Note: the PDK is modified. The flow below ran on ASAP7 with modified .lib files, in which the cells' delays, pin capacitances and power were randomly rescaled. The results are therefore not those of the original ASAP7. The other PDK files (.lef, .gds, wire RC) are unchanged.

[src/rtl/fft_uart_pkg.sv]
// Shared FSM encoding and sizing helpers for the FFT result UART serializer.
package fft_uart_pkg;

    typedef enum logic [1:0] {
        IDLE  = 2'd0,
        START = 2'd1,
        WAIT  = 2'd2,
        DONE  = 2'd3
    } state_t;

    // Bytes per word; the top byte of a word is zero-padded when it does not fill a whole byte.
    function automatic int calc_bpw(input int word_size, input int data_length);
        return (word_size + data_length - 1) / data_length;
    endfunction

    function automatic int calc_total_bytes(input int header_en, input int n_words,
                                            input int bpw, input int checksum_en);
        return header_en + n_words * bpw + checksum_en;
    endfunction

endpackage

[src/rtl/frame_byte_selector.sv]
// Picks the byte at a given frame position: header, zero-padded payload byte, or checksum.
module frame_byte_selector
    import fft_uart_pkg::*;
#(
    parameter int                     N_WORDS     = 32,
    parameter int                     WORD_SIZE   = 16,
    parameter int                     DATA_LENGTH = 8,
    parameter int                     HEADER_EN   = 1,
    parameter logic [DATA_LENGTH-1:0] HEADER_BYTE = DATA_LENGTH'(8'hA5),
    parameter int                     CHECKSUM_EN = 1,
    parameter int                     IDX_W       = 7
) (
    input  logic [N_WORDS*WORD_SIZE-1:0] frame,
    input  logic [IDX_W-1:0]             idx,
    input  logic [DATA_LENGTH-1:0]       checksum,
    output logic [DATA_LENGTH-1:0]       byte_out,
    output logic                         is_payload
);

    localparam int BPW     = calc_bpw(WORD_SIZE, DATA_LENGTH);
    localparam int SLOT    = BPW * DATA_LENGTH;
    localparam int PAYLOAD = N_WORDS * BPW;

    logic [N_WORDS*SLOT-1:0] padded;
    logic [IDX_W-1:0]        pidx;

    // Each word gets a whole number of byte slots; unused upper bits stay zero.
    always_comb begin
        padded = '0;
        for (int k = 0; k < N_WORDS; k++) begin
            padded[k*SLOT +: WORD_SIZE] = frame[k*WORD_SIZE +: WORD_SIZE];
        end
    end

    assign pidx = idx - IDX_W'(HEADER_EN);

    always_comb begin
        // NOTE: defaults first so every path assigns both outputs and no latch is inferred.
        byte_out   = '0;
        is_payload = 1'b0;
        if (HEADER_EN != 0 && idx == '0) begin
            byte_out = HEADER_BYTE;
        end else if (idx < IDX_W'(HEADER_EN + PAYLOAD)) begin
            is_payload = 1'b1;
            byte_out   = padded[pidx*DATA_LENGTH +: DATA_LENGTH];
        end else if (CHECKSUM_EN != 0) begin
            byte_out = checksum;
        end
    end

endmodule

[src/rtl/fft_result_serializer.sv]
// Snapshots an FFT result frame and feeds it byte by byte to a UART transmitter,
// with optional header and payload checksum.
module fft_result_serializer
    import fft_uart_pkg::*;
#(
    parameter int                     N_WORDS     = 32,
    parameter int                     WORD_SIZE   = 16,
    parameter int                     DATA_LENGTH = 8,
    parameter int                     HEADER_EN   = 1,
    parameter logic [DATA_LENGTH-1:0] HEADER_BYTE = DATA_LENGTH'(8'hA5),
    parameter int                     CHECKSUM_EN = 1
) (
    input  logic                         i_clk,
    input  logic                         i_rst_n,
    input  logic                         i_frame_valid,
    input  logic [N_WORDS*WORD_SIZE-1:0] i_frame_data,
    input  logic                         i_abort,
    input  logic                         i_TX_done,
    output logic                         o_TX_start,
    output logic [DATA_LENGTH-1:0]       o_TX_byte,
    output logic                         o_busy,
    output logic                         o_frame_done,
    output logic                         o_overrun
);

    localparam int BPW   = calc_bpw(WORD_SIZE, DATA_LENGTH);
    localparam int TOTAL = calc_total_bytes(HEADER_EN, N_WORDS, BPW, CHECKSUM_EN);
    localparam int IDX_W = $clog2(TOTAL + 1);

    state_t                       state;
    logic [N_WORDS*WORD_SIZE-1:0] frame_q;
    logic [N_WORDS*WORD_SIZE-1:0] sel_frame;
    logic [IDX_W-1:0]             byte_idx;
    logic [IDX_W-1:0]             sel_idx;
    logic [DATA_LENGTH-1:0]       checksum_q;
    logic [DATA_LENGTH-1:0]       sel_byte;
    logic [DATA_LENGTH-1:0]       sum_next;
    logic                         sel_payload;
    logic                         is_last;

    // The byte register is loaded one step ahead: in IDLE the first byte comes
    // straight from the incoming frame, otherwise the next byte from the snapshot.
    assign sel_frame = (state == IDLE) ? i_frame_data : frame_q;
    assign sel_idx   = (state == IDLE) ? '0 : byte_idx + IDX_W'(1);
    assign sum_next  = ((state == IDLE) ? '0 : checksum_q) + (sel_payload ? sel_byte : '0);
    assign is_last   = (byte_idx == IDX_W'(TOTAL - 1));

    frame_byte_selector #(
        .N_WORDS     (N_WORDS),
        .WORD_SIZE   (WORD_SIZE),
        .DATA_LENGTH (DATA_LENGTH),
        .HEADER_EN   (HEADER_EN),
        .HEADER_BYTE (HEADER_BYTE),
        .CHECKSUM_EN (CHECKSUM_EN),
        .IDX_W       (IDX_W)
    ) u_selector (
        .frame      (sel_frame),
        .idx        (sel_idx),
        .checksum   (checksum_q),
        .byte_out   (sel_byte),
        .is_payload (sel_payload)
    );

    // NOTE: the snapshot has no reset; it is only ever read after a capture has reloaded it.
    always_ff @(posedge i_clk) begin
        if (state == IDLE && i_frame_valid) begin
            frame_q <= i_frame_data;
        end
    end

    always_ff @(posedge i_clk or negedge i_rst_n) begin
        if (!i_rst_n) begin
            state        <= IDLE;
            byte_idx     <= '0;
            checksum_q   <= '0;
            o_TX_start   <= 1'b0;
            o_TX_byte    <= '0;
            o_busy       <= 1'b0;
            o_frame_done <= 1'b0;
            o_overrun    <= 1'b0;
        end else begin
            o_TX_start   <= 1'b0;
            o_frame_done <= 1'b0;
            o_overrun    <= i_frame_valid && (state != IDLE);

            if (state != IDLE && i_abort) begin
                state  <= IDLE;
                o_busy <= 1'b0;
            end else begin
                case (state)
                    IDLE: begin
                        if (i_frame_valid) begin
                            state      <= START;
                            o_busy     <= 1'b1;
                            o_TX_start <= 1'b1;
                            byte_idx   <= '0;
                            o_TX_byte  <= sel_byte;
                            checksum_q <= sum_next;
                        end
                    end
                    START: state <= WAIT;
                    WAIT: begin
                        if (i_TX_done) begin
                            if (is_last) begin
                                state        <= DONE;
                                o_frame_done <= 1'b1;
                                o_busy       <= 1'b0;
                            end else begin
                                state      <= START;
                                o_TX_start <= 1'b1;
                                byte_idx   <= byte_idx + IDX_W'(1);
                                o_TX_byte  <= sel_byte;
                                checksum_q <= sum_next;
                            end
                        end
                    end
                    DONE:    state <= IDLE;
                    default: state <= IDLE;
                endcase
            end
        end
    end

endmodule

[config.mk]
export PLATFORM = asap7
export DESIGN_NAME = fft_result_serializer
export DESIGN_NICKNAME = d
export VERILOG_FILES = /design/src/rtl/fft_uart_pkg.sv /design/src/rtl/frame_byte_selector.sv /design/src/rtl/fft_result_serializer.sv
export SDC_FILE = /design/constraint.sdc
export NUM_CORES = 1
export LEC_CHECK = 0
export BC_NLDM_LIB_FILES = /design/modified/asap7sc7p5t_AO_RVT_FF_nldm_211120.lib /design/modified/asap7sc7p5t_INVBUF_RVT_FF_nldm_220122.lib /design/modified/asap7sc7p5t_OA_RVT_FF_nldm_211120.lib /design/modified/asap7sc7p5t_SIMPLE_RVT_FF_nldm_211120.lib /design/modified/asap7sc7p5t_SEQ_RVT_FF_nldm_220123.lib
export BUFFER_PORTS_ARGS = -buffer_cell BUFx2_ASAP7_75t_R
export CAP_MARGIN = 15
export CORE_MARGIN = 2.5
export CORE_UTILIZATION = 55
export CORNER = BC
export DETAILED_ROUTE_END_ITERATION = 6
export PLACE_DENSITY = 0.9
export SKIP_CTS_REPAIR_TIMING = 1
export SLEW_MARGIN = 5
export SYNTH_ARGS = -nofsm -noshare
export SYNTH_HDL_FRONTEND = slang
export SYNTH_SLANG_ARGS = --single-unit
[constraint.sdc]
# times in ps, capacitances in fF
create_clock -name i_clk -period 420 [get_ports i_clk]
set_input_delay 84 -clock i_clk [delete_from_list [all_inputs] [get_ports i_clk]]
set_output_delay 84 -clock i_clk [all_outputs]
set_load 5 [all_outputs]
[asap7_excerpts/config.mk]
# Some lines of asap7/config.mk
# The design's config.mk overrides what is set with ?=.
export DONT_USE_CELLS          = *x1p*_ASAP7* *xp*_ASAP7*
export DONT_USE_CELLS          += SDF* ICG*
export PLACE_DENSITY ?= 0.60
export MIN_ROUTING_LAYER       ?= M2
export MIN_CLK_ROUTING_LAYER   ?= M4
export MAX_ROUTING_LAYER       ?= M7
[asap7_excerpts/tech.lef]
# Some lines of asap7/lef/asap7_tech_1x_201209.lef
LAYER M1
  TYPE ROUTING ;
  DIRECTION VERTICAL ;
  PITCH 0.036 ;
  WIDTH 0.018 ;
END M1
LAYER M2
  TYPE ROUTING ;
  DIRECTION HORIZONTAL ;
  WIDTH 0.018 ;
  PITCH 0.045 0.036 ;
END M2
LAYER M3
  TYPE ROUTING ;
  DIRECTION VERTICAL ;
  PITCH 0.036 ;
  WIDTH 0.018 ;
END M3
LAYER M4
  TYPE ROUTING ;
  DIRECTION HORIZONTAL ;
  PITCH 0.048 ;
  WIDTH 0.024 ;
END M4
LAYER M5
  TYPE ROUTING ;
  DIRECTION VERTICAL ;
  PITCH 0.048 ;
  WIDTH 0.024 ;
END M5
LAYER M6
  TYPE ROUTING ;
  DIRECTION HORIZONTAL ;
  PITCH 0.064 ;
  WIDTH 0.032 ;
END M6
LAYER M7
  TYPE ROUTING ;
  DIRECTION VERTICAL ;
  PITCH 0.064 ;
  WIDTH 0.032 ;
  TYPE ROUTING ;
  DIRECTION VERTICAL ;
END M7
# Some lines of asap7/lef/asap7sc7p5t_28_R_1x_220121a.lef
SITE asap7sc7p5t
  CLASS CORE ;
  SIZE 0.054 BY 0.270 ;
END asap7sc7p5t
[asap7_excerpts/setRC.tcl]
# Some lines of asap7/setRC.tcl
# Resistance in kohm and capacitance in fF, per um of wire. Final timing uses extracted values instead.
set_layer_rc -layer M2 -resistance 4.62311E-02 -capacitance 1.84542E-01
set_layer_rc -layer M3 -resistance 3.63251E-02 -capacitance 1.53955E-01
set_layer_rc -layer M4 -resistance 2.03083E-02 -capacitance 1.89434E-01
set_layer_rc -layer M5 -resistance 1.93005E-02 -capacitance 1.71593E-01
set_layer_rc -layer M6 -resistance 1.18619E-02 -capacitance 1.76146E-01
set_layer_rc -layer M7 -resistance 1.25311E-02 -capacitance 1.47030E-01
set_wire_rc -signal -resistance 3.23151E-02 -capacitance 1.73323E-01
set_wire_rc -clock -resistance 5.13971E-02 -capacitance 1.44549E-01
[asap7_excerpts/modified/cells.lib]
/* modified .lib (not the original values) */
/* An excerpt, not the whole library; the values are the modified ones that the flow read. Cells:
   for some kinds of gate, the type with the most total area after synthesis. It also covers part of
   the worst setup path after layout. Some of that path's arcs have their delay table, with only the
   index points near the path's slews and loads. Where several tables fit an arc's edges, the
   slowest sets its delay; tables that set no delay on this path are left out. The other tables are
   samples, cut to their first index points. All files have the units and conditions of the first.
   Everything else is left out. */
/* /design/modified/asap7sc7p5t_AO_RVT_FF_nldm_211120.lib (modified) */
library (asap7sc7p5t_AO_RVT_FF_nldm_211120) {
  delay_model : table_lookup;
  capacitive_load_unit (1,ff);
  leakage_power_unit : "1pW";
  time_unit : "1ps";
  voltage_unit : "1V";
  input_threshold_pct_fall : 50;
  input_threshold_pct_rise : 50;
  nom_voltage : 0.77;
  output_threshold_pct_fall : 50;
  output_threshold_pct_rise : 50;
  slew_lower_threshold_pct_fall : 10;
  slew_lower_threshold_pct_rise : 10;
  slew_upper_threshold_pct_fall : 90;
  slew_upper_threshold_pct_rise : 90;
  lu_table_template (delay_template_7x7_x1) {
    variable_1 : input_net_transition;
    variable_2 : total_output_net_capacitance;
  }
  power_lut_template (power_template_7x7_x1) {
    variable_1 : input_transition_time;
    variable_2 : total_output_net_capacitance;
  }
  cell (AO21x1_ASAP7_75t_R) {
    area : 0.08748;
    leakage_power () {
      value : 90.2166;
    }
    pin (Y) {
      direction : output;
      function : "(A1 * A2) + (B)";
      timing () {
        related_pin : "B";
        timing_sense : positive_unate;
        timing_type : combinational;
        when : "(!A1 * A2)";
        cell_rise (delay_template_7x7_x1) {
          index_1 ("5, 10, 20");
          index_2 ("0.72, 1.44");
          values ( \
            "9.41213, 11.3547", \
            "10.7669, 12.6839", \
            "12.6975, 14.6542" \
          );
        }
      }
      internal_power () {
        related_pin : "B";
        when : "(!A1 * !A2)";
        rise_power (power_template_7x7_x1) {
          index_1 ("5, 10");
          index_2 ("0.72, 1.44, 2.88");
          values ( \
            "0.0971591, 0.10173, 0.105694", \
            "0.092494, 0.0962551, 0.100358" \
          );
        }
      }
    }
    pin (A1) {
      direction : input;
      capacitance : 0.539407;
    }
    pin (A2) {
      direction : input;
      capacitance : 0.551731;
    }
    pin (B) {
      direction : input;
      capacitance : 0.551983;
    }
  }
}
/* /design/modified/asap7sc7p5t_INVBUF_RVT_FF_nldm_220122.lib (modified) */
library (asap7sc7p5t_INVBUF_RVT_FF_nldm_211120) {
  lu_table_template (delay_template_7x7_x1) {
    variable_1 : input_net_transition;
    variable_2 : total_output_net_capacitance;
  }
  cell (BUFx2_ASAP7_75t_R) {
    area : 0.0729;
    leakage_power () {
      value : 176.567;
    }
    pin (Y) {
      direction : output;
      function : "A";
    }
    pin (A) {
      direction : input;
      capacitance : 0.588583;
    }
  }
  cell (BUFx6f_ASAP7_75t_R) {
    area : 0.1458;
    pin (Y) {
      direction : output;
      function : "A";
      timing () {
        related_pin : "A";
        timing_sense : positive_unate;
        timing_type : combinational;
        cell_fall (delay_template_7x7_x1) {
          index_1 ("20, 40");
          index_2 ("46.08, 92.16");
          values ( \
            "32.818, 49.9551", \
            "37.3, 54.4344" \
          );
        }
      }
    }
    pin (A) {
      direction : input;
      capacitance : 1.35982;
    }
  }
  cell (INVx1_ASAP7_75t_R) {
    area : 0.04374;
    leakage_power () {
      value : 44.6842;
    }
    pin (Y) {
      direction : output;
      function : "!A";
      timing () {
        related_pin : "A";
        timing_sense : negative_unate;
        timing_type : combinational;
        cell_rise (delay_template_7x7_x1) {
          index_1 ("5, 10");
          index_2 ("0.72, 1.44, 2.88");
          values ( \
            "4.89066, 6.75026, 10.3917", \
            "6.28242, 8.33379, 11.9588" \
          );
        }
      }
    }
    pin (A) {
      direction : input;
      capacitance : 0.499113;
    }
  }
}
/* /design/modified/asap7sc7p5t_OA_RVT_FF_nldm_211120.lib (modified) */
library (asap7sc7p5t_OA_RVT_FF_nldm_211120) {
  lu_table_template (delay_template_7x7_x1) {
    variable_1 : input_net_transition;
    variable_2 : total_output_net_capacitance;
  }
  cell (OA211x2_ASAP7_75t_R) {
    area : 0.11664;
    leakage_power () {
      value : 159.311;
    }
    pin (Y) {
      direction : output;
      function : "(A1 * B * C) + (A2 * B * C)";
    }
    pin (A1) {
      direction : input;
      capacitance : 0.427521;
    }
    pin (A2) {
      direction : input;
      capacitance : 0.450631;
    }
    pin (B) {
      direction : input;
      capacitance : 0.345243;
    }
    pin (C) {
      direction : input;
      capacitance : 0.353336;
    }
  }
  cell (OA21x2_ASAP7_75t_R) {
    area : 0.10206;
    pin (Y) {
      direction : output;
      function : "(A1 * B) + (A2 * B)";
      timing () {
        related_pin : "A2";
        timing_sense : positive_unate;
        timing_type : combinational;
        cell_rise (delay_template_7x7_x1) {
          index_1 ("5, 10, 20");
          index_2 ("1.44, 2.88, 5.76");
          values ( \
            "9.28072, 10.8298, 13.4961", \
            "10.1215, 11.6703, 14.3336", \
            "11.7845, 13.3292, 15.9938" \
          );
        }
      }
    }
    pin (A1) {
      direction : input;
      capacitance : 0.488502;
    }
    pin (A2) {
      direction : input;
      capacitance : 0.512307;
    }
    pin (B) {
      direction : input;
      capacitance : 0.502694;
    }
  }
}
/* /design/modified/asap7sc7p5t_SIMPLE_RVT_FF_nldm_211120.lib (modified) */
library (asap7sc7p5t_SIMPLE_RVT_FF_nldm_250407) {
  lu_table_template (delay_template_7x7) {
    variable_1 : input_net_transition;
    variable_2 : total_output_net_capacitance;
  }
  power_lut_template (power_template_7x7) {
    variable_1 : input_transition_time;
    variable_2 : total_output_net_capacitance;
  }
  cell (AND2x2_ASAP7_75t_R) {
    area : 0.08748;
    cell_leakage_power : 107.84;
    leakage_power () {
      value : 107.84;
    }
    pin (Y) {
      direction : output;
      function : "(A * B)";
      timing () {
        related_pin : "A";
        timing_sense : positive_unate;
        timing_type : combinational;
        cell_fall (delay_template_7x7) {
          index_1 ("80, 160, 320");
          index_2 ("1.44, 2.88, 5.76");
          values ( \
            "30.2622, 32.6371, 36.4324", \
            "40.2719, 42.9147, 47.0058", \
            "55.2528, 58.2563, 62.7815" \
          );
        }
      }
    }
    pin (A) {
      direction : input;
      capacitance : 0.503319;
    }
    pin (B) {
      direction : input;
      capacitance : 0.51354;
    }
  }
  cell (MAJx2_ASAP7_75t_R) {
    area : 0.13122;
    cell_leakage_power : 169.45;
    leakage_power () {
      value : 169.45;
    }
    pin (Y) {
      direction : output;
      function : "(A * B) + (A * C) + (B * C)";
      timing () {
        related_pin : "A";
        timing_sense : positive_unate;
        timing_type : combinational;
        when : "(!B * C)";
        cell_rise (delay_template_7x7) {
          index_1 ("10, 20, 40");
          index_2 ("1.44, 2.88, 5.76");
          values ( \
            "16.7451, 19.125, 23.1926", \
            "19.3938, 21.7666, 25.8247", \
            "23.2064, 25.6028, 29.7289" \
          );
        }
      }
    }
    pin (A) {
      direction : input;
      capacitance : 0.541273;
    }
    pin (B) {
      direction : input;
      capacitance : 1.02557;
    }
    pin (C) {
      direction : input;
      capacitance : 0.883189;
    }
  }
  cell (NAND2x1_ASAP7_75t_R) {
    area : 0.08748;
    cell_leakage_power : 97.1203;
    leakage_power () {
      value : 97.1203;
    }
    pin (Y) {
      direction : output;
      function : "(!A) + (!B)";
    }
    pin (A) {
      direction : input;
      capacitance : 0.884764;
    }
    pin (B) {
      direction : input;
      capacitance : 0.886051;
    }
  }
  cell (NAND3x2_ASAP7_75t_R) {
    area : 0.2916;
    pin (Y) {
      direction : output;
      function : "(!A) + (!B) + (!C)";
      timing () {
        related_pin : "C";
        timing_sense : negative_unate;
        timing_type : combinational;
        cell_fall (delay_template_7x7) {
          index_1 ("20, 40");
          index_2 ("5.76, 11.52");
          values ( \
            "13.7586, 19.7151", \
            "15.5011, 21.9345" \
          );
        }
      }
    }
    pin (A) {
      direction : input;
      capacitance : 2.3707;
    }
    pin (B) {
      direction : input;
      capacitance : 2.31317;
    }
    pin (C) {
      direction : input;
      capacitance : 2.14619;
    }
  }
  cell (NOR2x1_ASAP7_75t_R) {
    area : 0.08748;
    cell_leakage_power : 65.5982;
    leakage_power () {
      value : 65.5982;
    }
    pin (Y) {
      direction : output;
      function : "(!A * !B)";
      timing () {
        related_pin : "A";
        timing_sense : negative_unate;
        timing_type : combinational;
        cell_rise (delay_template_7x7) {
          index_1 ("5, 10, 20");
          index_2 ("0.72, 1.44");
          values ( \
            "3.98137, 5.08985", \
            "4.69651, 5.84037", \
            "5.61784, 6.98163" \
          );
        }
      }
      internal_power () {
        related_pin : "B";
        rise_power (power_template_7x7) {
          index_1 ("5, 10, 20");
          index_2 ("0.72, 1.44, 2.88");
          values ( \
            "0.81006, 0.828781, 0.843837", \
            "0.789246, 0.804771, 0.82523", \
            "0.785568, 0.793445, 0.806493" \
          );
        }
      }
    }
    pin (A) {
      direction : input;
      capacitance : 1.06765;
    }
    pin (B) {
      direction : input;
      capacitance : 1.08211;
    }
  }
  cell (OR3x1_ASAP7_75t_R) {
    area : 0.08748;
    cell_leakage_power : 147.07;
    leakage_power () {
      value : 147.07;
    }
    pin (Y) {
      direction : output;
      function : "(A) + (B) + (C)";
      timing () {
        related_pin : "C";
        timing_sense : positive_unate;
        timing_type : combinational;
        cell_rise (delay_template_7x7) {
          index_1 ("10, 20");
          index_2 ("0.72, 1.44, 2.88");
          values ( \
            "12.2872, 14.3735, 18.2742", \
            "14.5919, 16.7075, 20.6298" \
          );
        }
      }
    }
    pin (A) {
      direction : input;
      capacitance : 0.575252;
    }
    pin (B) {
      direction : input;
      capacitance : 0.539605;
    }
    pin (C) {
      direction : input;
      capacitance : 0.568716;
    }
  }
  cell (TIEHIx1_ASAP7_75t_R) {
    area : 0.04374;
    cell_leakage_power : 1.38375;
    leakage_power () {
      value : 1.38375;
    }
    pin (H) {
      direction : output;
      function : "1";
    }
  }
  cell (XNOR2x1_ASAP7_75t_R) {
    area : 0.17496;
    pin (Y) {
      direction : output;
      function : "(A * B) + (!A * !B)";
      timing () {
        related_pin : "B";
        timing_sense : positive_unate;
        timing_type : combinational;
        when : "A";
        cell_rise (delay_template_7x7) {
          index_1 ("5, 10, 20");
          index_2 ("0.72, 1.44, 2.88");
          values ( \
            "13.7493, 15.1375, 17.4942", \
            "14.6376, 16.0215, 18.3819", \
            "16.2907, 17.6893, 20.0683" \
          );
        }
      }
    }
    pin (A) {
      direction : input;
      capacitance : 1.14323;
    }
    pin (B) {
      direction : input;
      capacitance : 1.15548;
    }
  }
  cell (XNOR2x2_ASAP7_75t_R) {
    area : 0.16038;
    cell_leakage_power : 188.325;
    leakage_power () {
      value : 188.325;
    }
    pin (Y) {
      direction : output;
      function : "(A * B) + (!A * !B)";
    }
    pin (A) {
      direction : input;
      capacitance : 0.735923;
    }
    pin (B) {
      direction : input;
      capacitance : 0.689751;
    }
  }
}
/* /design/modified/asap7sc7p5t_SEQ_RVT_FF_nldm_220123.lib (modified) */
library (asap7sc7p5t_SEQ_RVT_FF_nldm_220123) {
  lu_table_template (delay_template_7x7) {
    variable_1 : input_net_transition;
    variable_2 : total_output_net_capacitance;
  }
  power_lut_template (passive_power_template_7x1) {
    variable_1 : input_transition_time;
  }
  cell (DFFASRHQNx1_ASAP7_75t_R) {
    area : 0.37908;
    pin (QN) {
      direction : output;
      function : "IQN";
      timing () {
        related_pin : "CLK";
        timing_sense : non_unate;
        timing_type : rising_edge;
        cell_fall (delay_template_7x7) {
          index_1 ("10, 20");
          index_2 ("5.76, 11.52");
          values ( \
            "39.3889, 49.9529", \
            "41.2964, 51.8585" \
          );
        }
      }
    }
    pin (CLK) {
      direction : input;
      capacitance : 0.352206;
    }
    pin (D) {
      direction : input;
      capacitance : 0.4364;
    }
    pin (RESETN) {
      direction : input;
      capacitance : 0.562036;
    }
    pin (SETN) {
      direction : input;
      capacitance : 0.815122;
    }
    ff (IQN,IQNN) {
      clear : "!SETN";
      clocked_on : "CLK";
      next_state : "!D";
      preset : "!RESETN";
    }
  }
  cell (DFFHQNx1_ASAP7_75t_R) {
    area : 0.2916;
    leakage_power () {
      value : 333.043;
    }
    pin (QN) {
      direction : output;
      function : "IQN";
    }
    pin (CLK) {
      direction : input;
      capacitance : 0.365407;
      internal_power () {
        when : "(!D * !QN)";
        fall_power (passive_power_template_7x1) {
          index_1 ("5, 10");
          values ( \
            "0.613148, 0.608199" \
          );
        }
      }
    }
    pin (D) {
      direction : input;
      capacitance : 0.434945;
    }
    ff (IQN,IQNN) {
      clocked_on : "CLK";
      next_state : "!D";
    }
  }
}
The following results are with the modified .lib, not the original.
# The excerpt's cells in the synthesized netlist

Cells by type:

| library cell     | count | total area (µm²) |
|---|---|---|
| DFFHQNx1         | 512   | 149.299 |
| AO21x1           | 671   | 58.699 |
| NOR2x1           | 404   | 35.342 |
| AND2x2           | 240   | 20.995 |
| OA211x2          | 167   | 19.479 |
| BUFx2            | 206   | 15.017 |
| NAND2x1          | 154   | 13.472 |
| DFFASRHQNx1      | 29    | 10.993 |
| OA21x2           | 74    | 7.552 |
| INVx1            | 162   | 7.086 |
| OR3x1            | 46    | 4.024 |
| BUFx6f           | 7     | 1.021 |
| XNOR2x2          | 4     | 0.642 |
| NAND3x2          | 1     | 0.292 |
| MAJx2            | 2     | 0.262 |
| XNOR2x1          | 1     | 0.175 |
| TIEHIx1          | 1     | 0.044 |
| other types (30) | 264   | 32.266 |
| total            | 2945  | 376.660 |

# Worst setup path after layout, arc by arc

With extracted wires. A load is pins plus wire; the timer also models wire resistance, so a delay can differ from the table's value at that load.

Path kind: reg2reg
Launch clock arrival: 68.3 ps

Arcs:

| library cell | timing arc | edges      | wire delay to the input (ps) | slew at the input (ps) | output load (fF) | arc delay (ps) | arrival at the output (ps) |
|---|---|---|---|---|---|---|---|
| DFFASRHQNx1  | CLK->QN    | rise->fall | 0.0                          | 11.9                   | 7.48             | 42.5           | 110.8 |
| BUFx6f       | A->Y       | fall->fall | 0.4                          | 34.8                   | 58.86            | 23.5           | 134.6 |
| AND2x2       | A->Y       | fall->fall | 40.9                         | 132.8                  | 0.70             | 35.5           | 211.1 |
| AO21x1       | B->Y       | fall->fall | 0.1                          | 8.8                    | 1.15             | 15.6           | 226.7 |
| NAND2x1      | B->Y       | fall->rise | 0.1                          | 9.3                    | 0.60             | 7.3            | 234.1 |
| AND5x1       | D->Y       | rise->rise | 0.0                          | 21.1                   | 0.69             | 28.9           | 263.1 |
| OR3x1        | C->Y       | rise->rise | 0.1                          | 12.3                   | 0.88             | 13.3           | 276.4 |
| AO221x1      | B2->Y      | rise->rise | 0.1                          | 8.0                    | 3.25             | 22.7           | 299.2 |
| NAND3x2      | C->Y       | rise->fall | 1.0                          | 22.9                   | 5.88             | 13.9           | 314.1 |
| FAx1         | B->CON     | fall->rise | 0.5                          | 24.9                   | 1.63             | 23.6           | 338.2 |
| MAJx2        | A->Y       | rise->rise | 0.1                          | 32.3                   | 1.16             | 21.2           | 359.5 |
| MAJx2        | C->Y       | rise->rise | 0.1                          | 8.0                    | 2.75             | 18.4           | 378.1 |
| AND2x2       | B->Y       | rise->rise | 0.3                          | 12.2                   | 0.75             | 14.3           | 392.6 |
| AO21x1       | A2->Y      | rise->rise | 0.1                          | 6.1                    | 0.65             | 11.3           | 404.0 |
| AO21x1       | B->Y       | rise->rise | 0.1                          | 6.7                    | 1.41             | 11.7           | 415.8 |
| XNOR2x1      | B->Y       | rise->rise | 0.1                          | 11.0                   | 1.72             | 16.6           | 432.5 |
| OA21x2       | A2->Y      | rise->rise | 0.1                          | 16.1                   | 0.59             | 10.2           | 442.8 |
| OA21x2       | A2->Y      | rise->rise | 0.0                          | 4.3                    | 0.53             | 8.2            | 451.0 |

Data arrival time: 451.1 ps
Data required time: 477.2 ps
Path slack: 26.1 ps

The following results are with the modified .lib, not the original.
==> impl_metrics.py <==
metrics = {
    "drt": {
        "detail-route-antenna-nets": 0,
        "wl_m3_um": 4260,
        "route.m4.wl_um": 1790,
        "viasPerCell": 7.87,
        "drc": 0,
        "vias": 28400,
        "totalWireLength_um": 10700,
        "route.layer.m2.wl_um": 3540,
        "dr.first_iter.drc_count": 906,
        "drt_pre_antenna_iters": 4,
        "wire_per_inst_um": 2.97,
    },
    "yosys": {
        "postSynthAreaPerCell_um2": 0.128,
        "synth.top_cells.by_count": "AO21x1, DFFHQNx1, NOR2x1",
        "yosys.area.top_type": "DFFHQNx1",
        "yosysWarnings": 1,
        "async_flop_share": 0.0536,
        "syn_inst": 2945,
        "synthDistinctLibCells": 47,
        "synth_seq_cells": 541,
        "syn_area_um2": 377,
        "synth_area_leaders": "DFFHQNx1, AO21x1, NOR2x1",
        "yosysMostFrequentCell": "AO21x1",
        "synth_top_area_frac": 0.396,
        "synth_top_flop_cell": "DFFHQNx1",
        "yosysSeqAreaShare": 0.426,
    },
    "setup_path": {
        "crit_fanout": 78,
        "critPathMaxStageDelay_ps": 42,
        "crit_arrival_ps": 451,
        "critPathTopFamily": "simple AND/OR/NAND/NOR gates",
        "rr_worst_depth": 17,
        "start_kind": "flip-flop",
        "path_cells": "BUFx6f, AND2x2, AO21x1, NAND2x1, AND5x1, OR3x1, AO221x1, NAND3x2, FAx1, MAJx2, MAJx2, AND2x2, AO21x1, AO21x1, XNOR2x1, OA21x2, OA21x2",
        "crit_path_top_delay_cell": "DFFASRHQNx1",
        "path_buf_inv": 1,
        "path_common_cell": "AO21x1",
        "cp-end-kind": "flip-flop",
        "crit_cells": 17,
        "critPathRequiredTime_ps": 477,
        "criticalPathCategory": "reg -> reg",
    },
    "power": {
        "max-vdd-ir-drop_mv": 5.87,
        "power_frac_seq": 0.422,
        "switching_share": 0.329,
        "p_switching_mw": 2.22,
        "powerDensity_mw_per_mm2": 15900,
        "p_comb_frac": 0.409,
        "internal_power_mw": 4.53,
        "p_leak_nw": 436,
        "p_clk_frac": 0.169,
    },
    "global_route": {
        "grt_max_degree": 115,
        "grtUsageTotal": 0.126,
        "grt_pass1_vias": 25300,
        "grt_pass1_wl_um": 15300,
        "grt_overflow": 0,
    },
    "placed_design": {
        "post-dp-hpwl_um": 8190,
        "io_buffers": 528,
        "placed_cells": 3566,
        "place_area_um2": 413,
        "place_congestion": 0.597,
    },
    "layout": {
        "antenna-diode-count": 0,
        "syn2layout_area_growth_pct": 12.6,
        "final_area_um2": 424,
        "stdcell_count": 3610,
        "fillers": 3528,
        "nets": 3870,
        "drive_above_1_share": 0.350,
    },
    "sta": {
        "post-route-period-util": 0.938,
        "relSlewSlack": 0.404,
        "fmax_mhz": 2540,
        "clock_skew_ps": 10.4,
        "worst-slew-pin-transition_ps": 191,
        "setup-violations-final": 0,
        "rsz0062_at_grt": "false",
        "slew_violations": 0,
        "fin_crit_ps": 394,
        "tns_ps": 0,
        "final-hold-violation-count": 0,
        "holdWs_ps": 22.6,
    },
    "min_path": {
        "whs_path_depth": 2,
        "hold_class": "in -> reg",
    },
    "clock_network": {
        "cts.sinks": 541,
        "cts_root_buf": "BUFx8",
        "tritoncts": "built",
        "clk_latency_ps": 74,
        "numCtsBuffers": 25,
        "h-tree-depth": 1,
        "path_clk_slew_ps": 18,
        "cts_buffer_depth": 3,
    },
    "floorplanning": {
        "die_w_um": 31.2,
        "die_h_um": 31.2,
        "io_pins": 529,
        "rows": 96,
        "core_area_um2": 676,
        "dieArea_um2": 972,
        "initial_core_util": 0.557,
    },
    "run": {
        "maxCapViolations": 0,
    },
    "run_status": {
        "outcome": "completed",
    },
}
## per-stage QoR
stage / setup WS [ps] / total power, mW / utilization
2_1_floorplan: 108 / 5.18 / -
3_3_place_gp: 61.7 / 5.57 / 0.612
3_5_place_dp: 56.3 / 5.61 / 0.612
4_1_cts: 48.4 / 6.72 / 0.627
5_1_grt: 33.7 / 6.93 / 0.627
6_report: 26.1 / 6.75 / 0.627
## cell usage in the layout, fill, tap and decap left out, types with 29 or more instances in the layout
master | Yosys | final
AND2x2 | 240 | 240
AO21x1 | 671 | 671
AOI21x1 | 31 | 31
BUFx2 | 206 | 528
BUFx3 | 27 | 33
DFFASRHQNx1 | 29 | 29
DFFHQNx1 | 512 | 512
INVx1 | 162 | 164
NAND2x1 | 154 | 153
NOR2x1 | 404 | 404
OA211x2 | 167 | 167
OA21x2 | 74 | 74
OAI21x1 | 34 | 34
OR3x1 | 46 | 46
TIEHIx1 | 1 | 29
## flip-flops by register name, indices dropped and copies added (netlist names)
| signal | cells |
|---|---|
| byte_idx | 7 |
| checksum_q | 8 |
| frame_q | 512 |
| o_TX_byte | 8 |
| o_TX_start | 1 |
| o_busy | 1 |
| o_frame_done | 1 |
| o_overrun | 1 |
| state | 2 |
## logic make-up (layout without fill, tap and decap cells)
kind of cell	after synthesis	count (layout)	synth area share
AO/OA/AOI/OAI	1059	1059	0.283
AND/OR/NAND/NOR	930	930	0.220
flip-flops	541	541	0.426
buffers and inverters	404	800	0.0680
XOR/XNOR	7	7	0.00302
adder cells (fa/ha/maj)	3	3	0.00124
other	1	29	0.000116
## worst register-to-register path: cells and delay by family, from the launching register on
kind	cells	stage delay, ps
AO/OA/AOI/OAI	6	80
XOR/XNOR	1	17
adder cells (fa/ha/maj)	3	64
buffers and inverters	1	24
flip-flops	1	42
AND/OR/NAND/NOR	6	156
## cell type report
type / count / area, um^2 / area share
clock buffers: 35 / 8.95 / 0.0211
clock inverters: 9 / 1.52 / 0.00358
inverters: 164 / 7.22 / 0.0170
multi-input cells: 1999 / 191 / 0.450
flip-flops and latches: 541 / 160 / 0.378
well taps: 241 / 7.03 / 0.0166
tie cells: 29 / 1.27 / 0.00299
repair buffers: 592 / 46.8 / 0.110
## power by group through the flow
stage                     combinational [mW]  sequential, mW  clock (mW)
after CTS                               2.73            2.85        1.14
after detailed placement                2.72            2.89           0
after global placement                  2.68            2.89           0
after floorplan                         2.36            2.82           0
final                                   2.76            2.85        1.14
after global routing                    2.87            2.88        1.19
## per-layer routing
layer | up-vias | GRT usage
M3 | 2277 | 0.213
M5 | 6 | 0.0775
M1 | 10700 | -
M2 | 14900 | 0.272
M4 | 469 | 0.0665
M7 | - | 0
M6 | 2 | 0
## final timing paths
kind	start	endpoint	slack [ps]
worst max-delay path	byte_idx[0]$_DFFE_PN0P_	checksum_q[6]$_DFFE_PN0P_	26
worst min-delay path	i_frame_data[326]	frame_q[326]$_DFFE_PP_	23
worst max register to register	byte_idx[0]$_DFFE_PN0P_	checksum_q[6]$_DFFE_PN0P_	26
worst min register to register	frame_q[464]$_DFFE_PP_	frame_q[464]$_DFFE_PP_	25
max in group asynchronous	i_rst_n	byte_idx[2]$_DFFE_PN0P_	366
min in group asynchronous	i_rst_n	o_TX_byte[3]$_DFFE_PN0P_	31
Power figures use the tool's default switching activity.
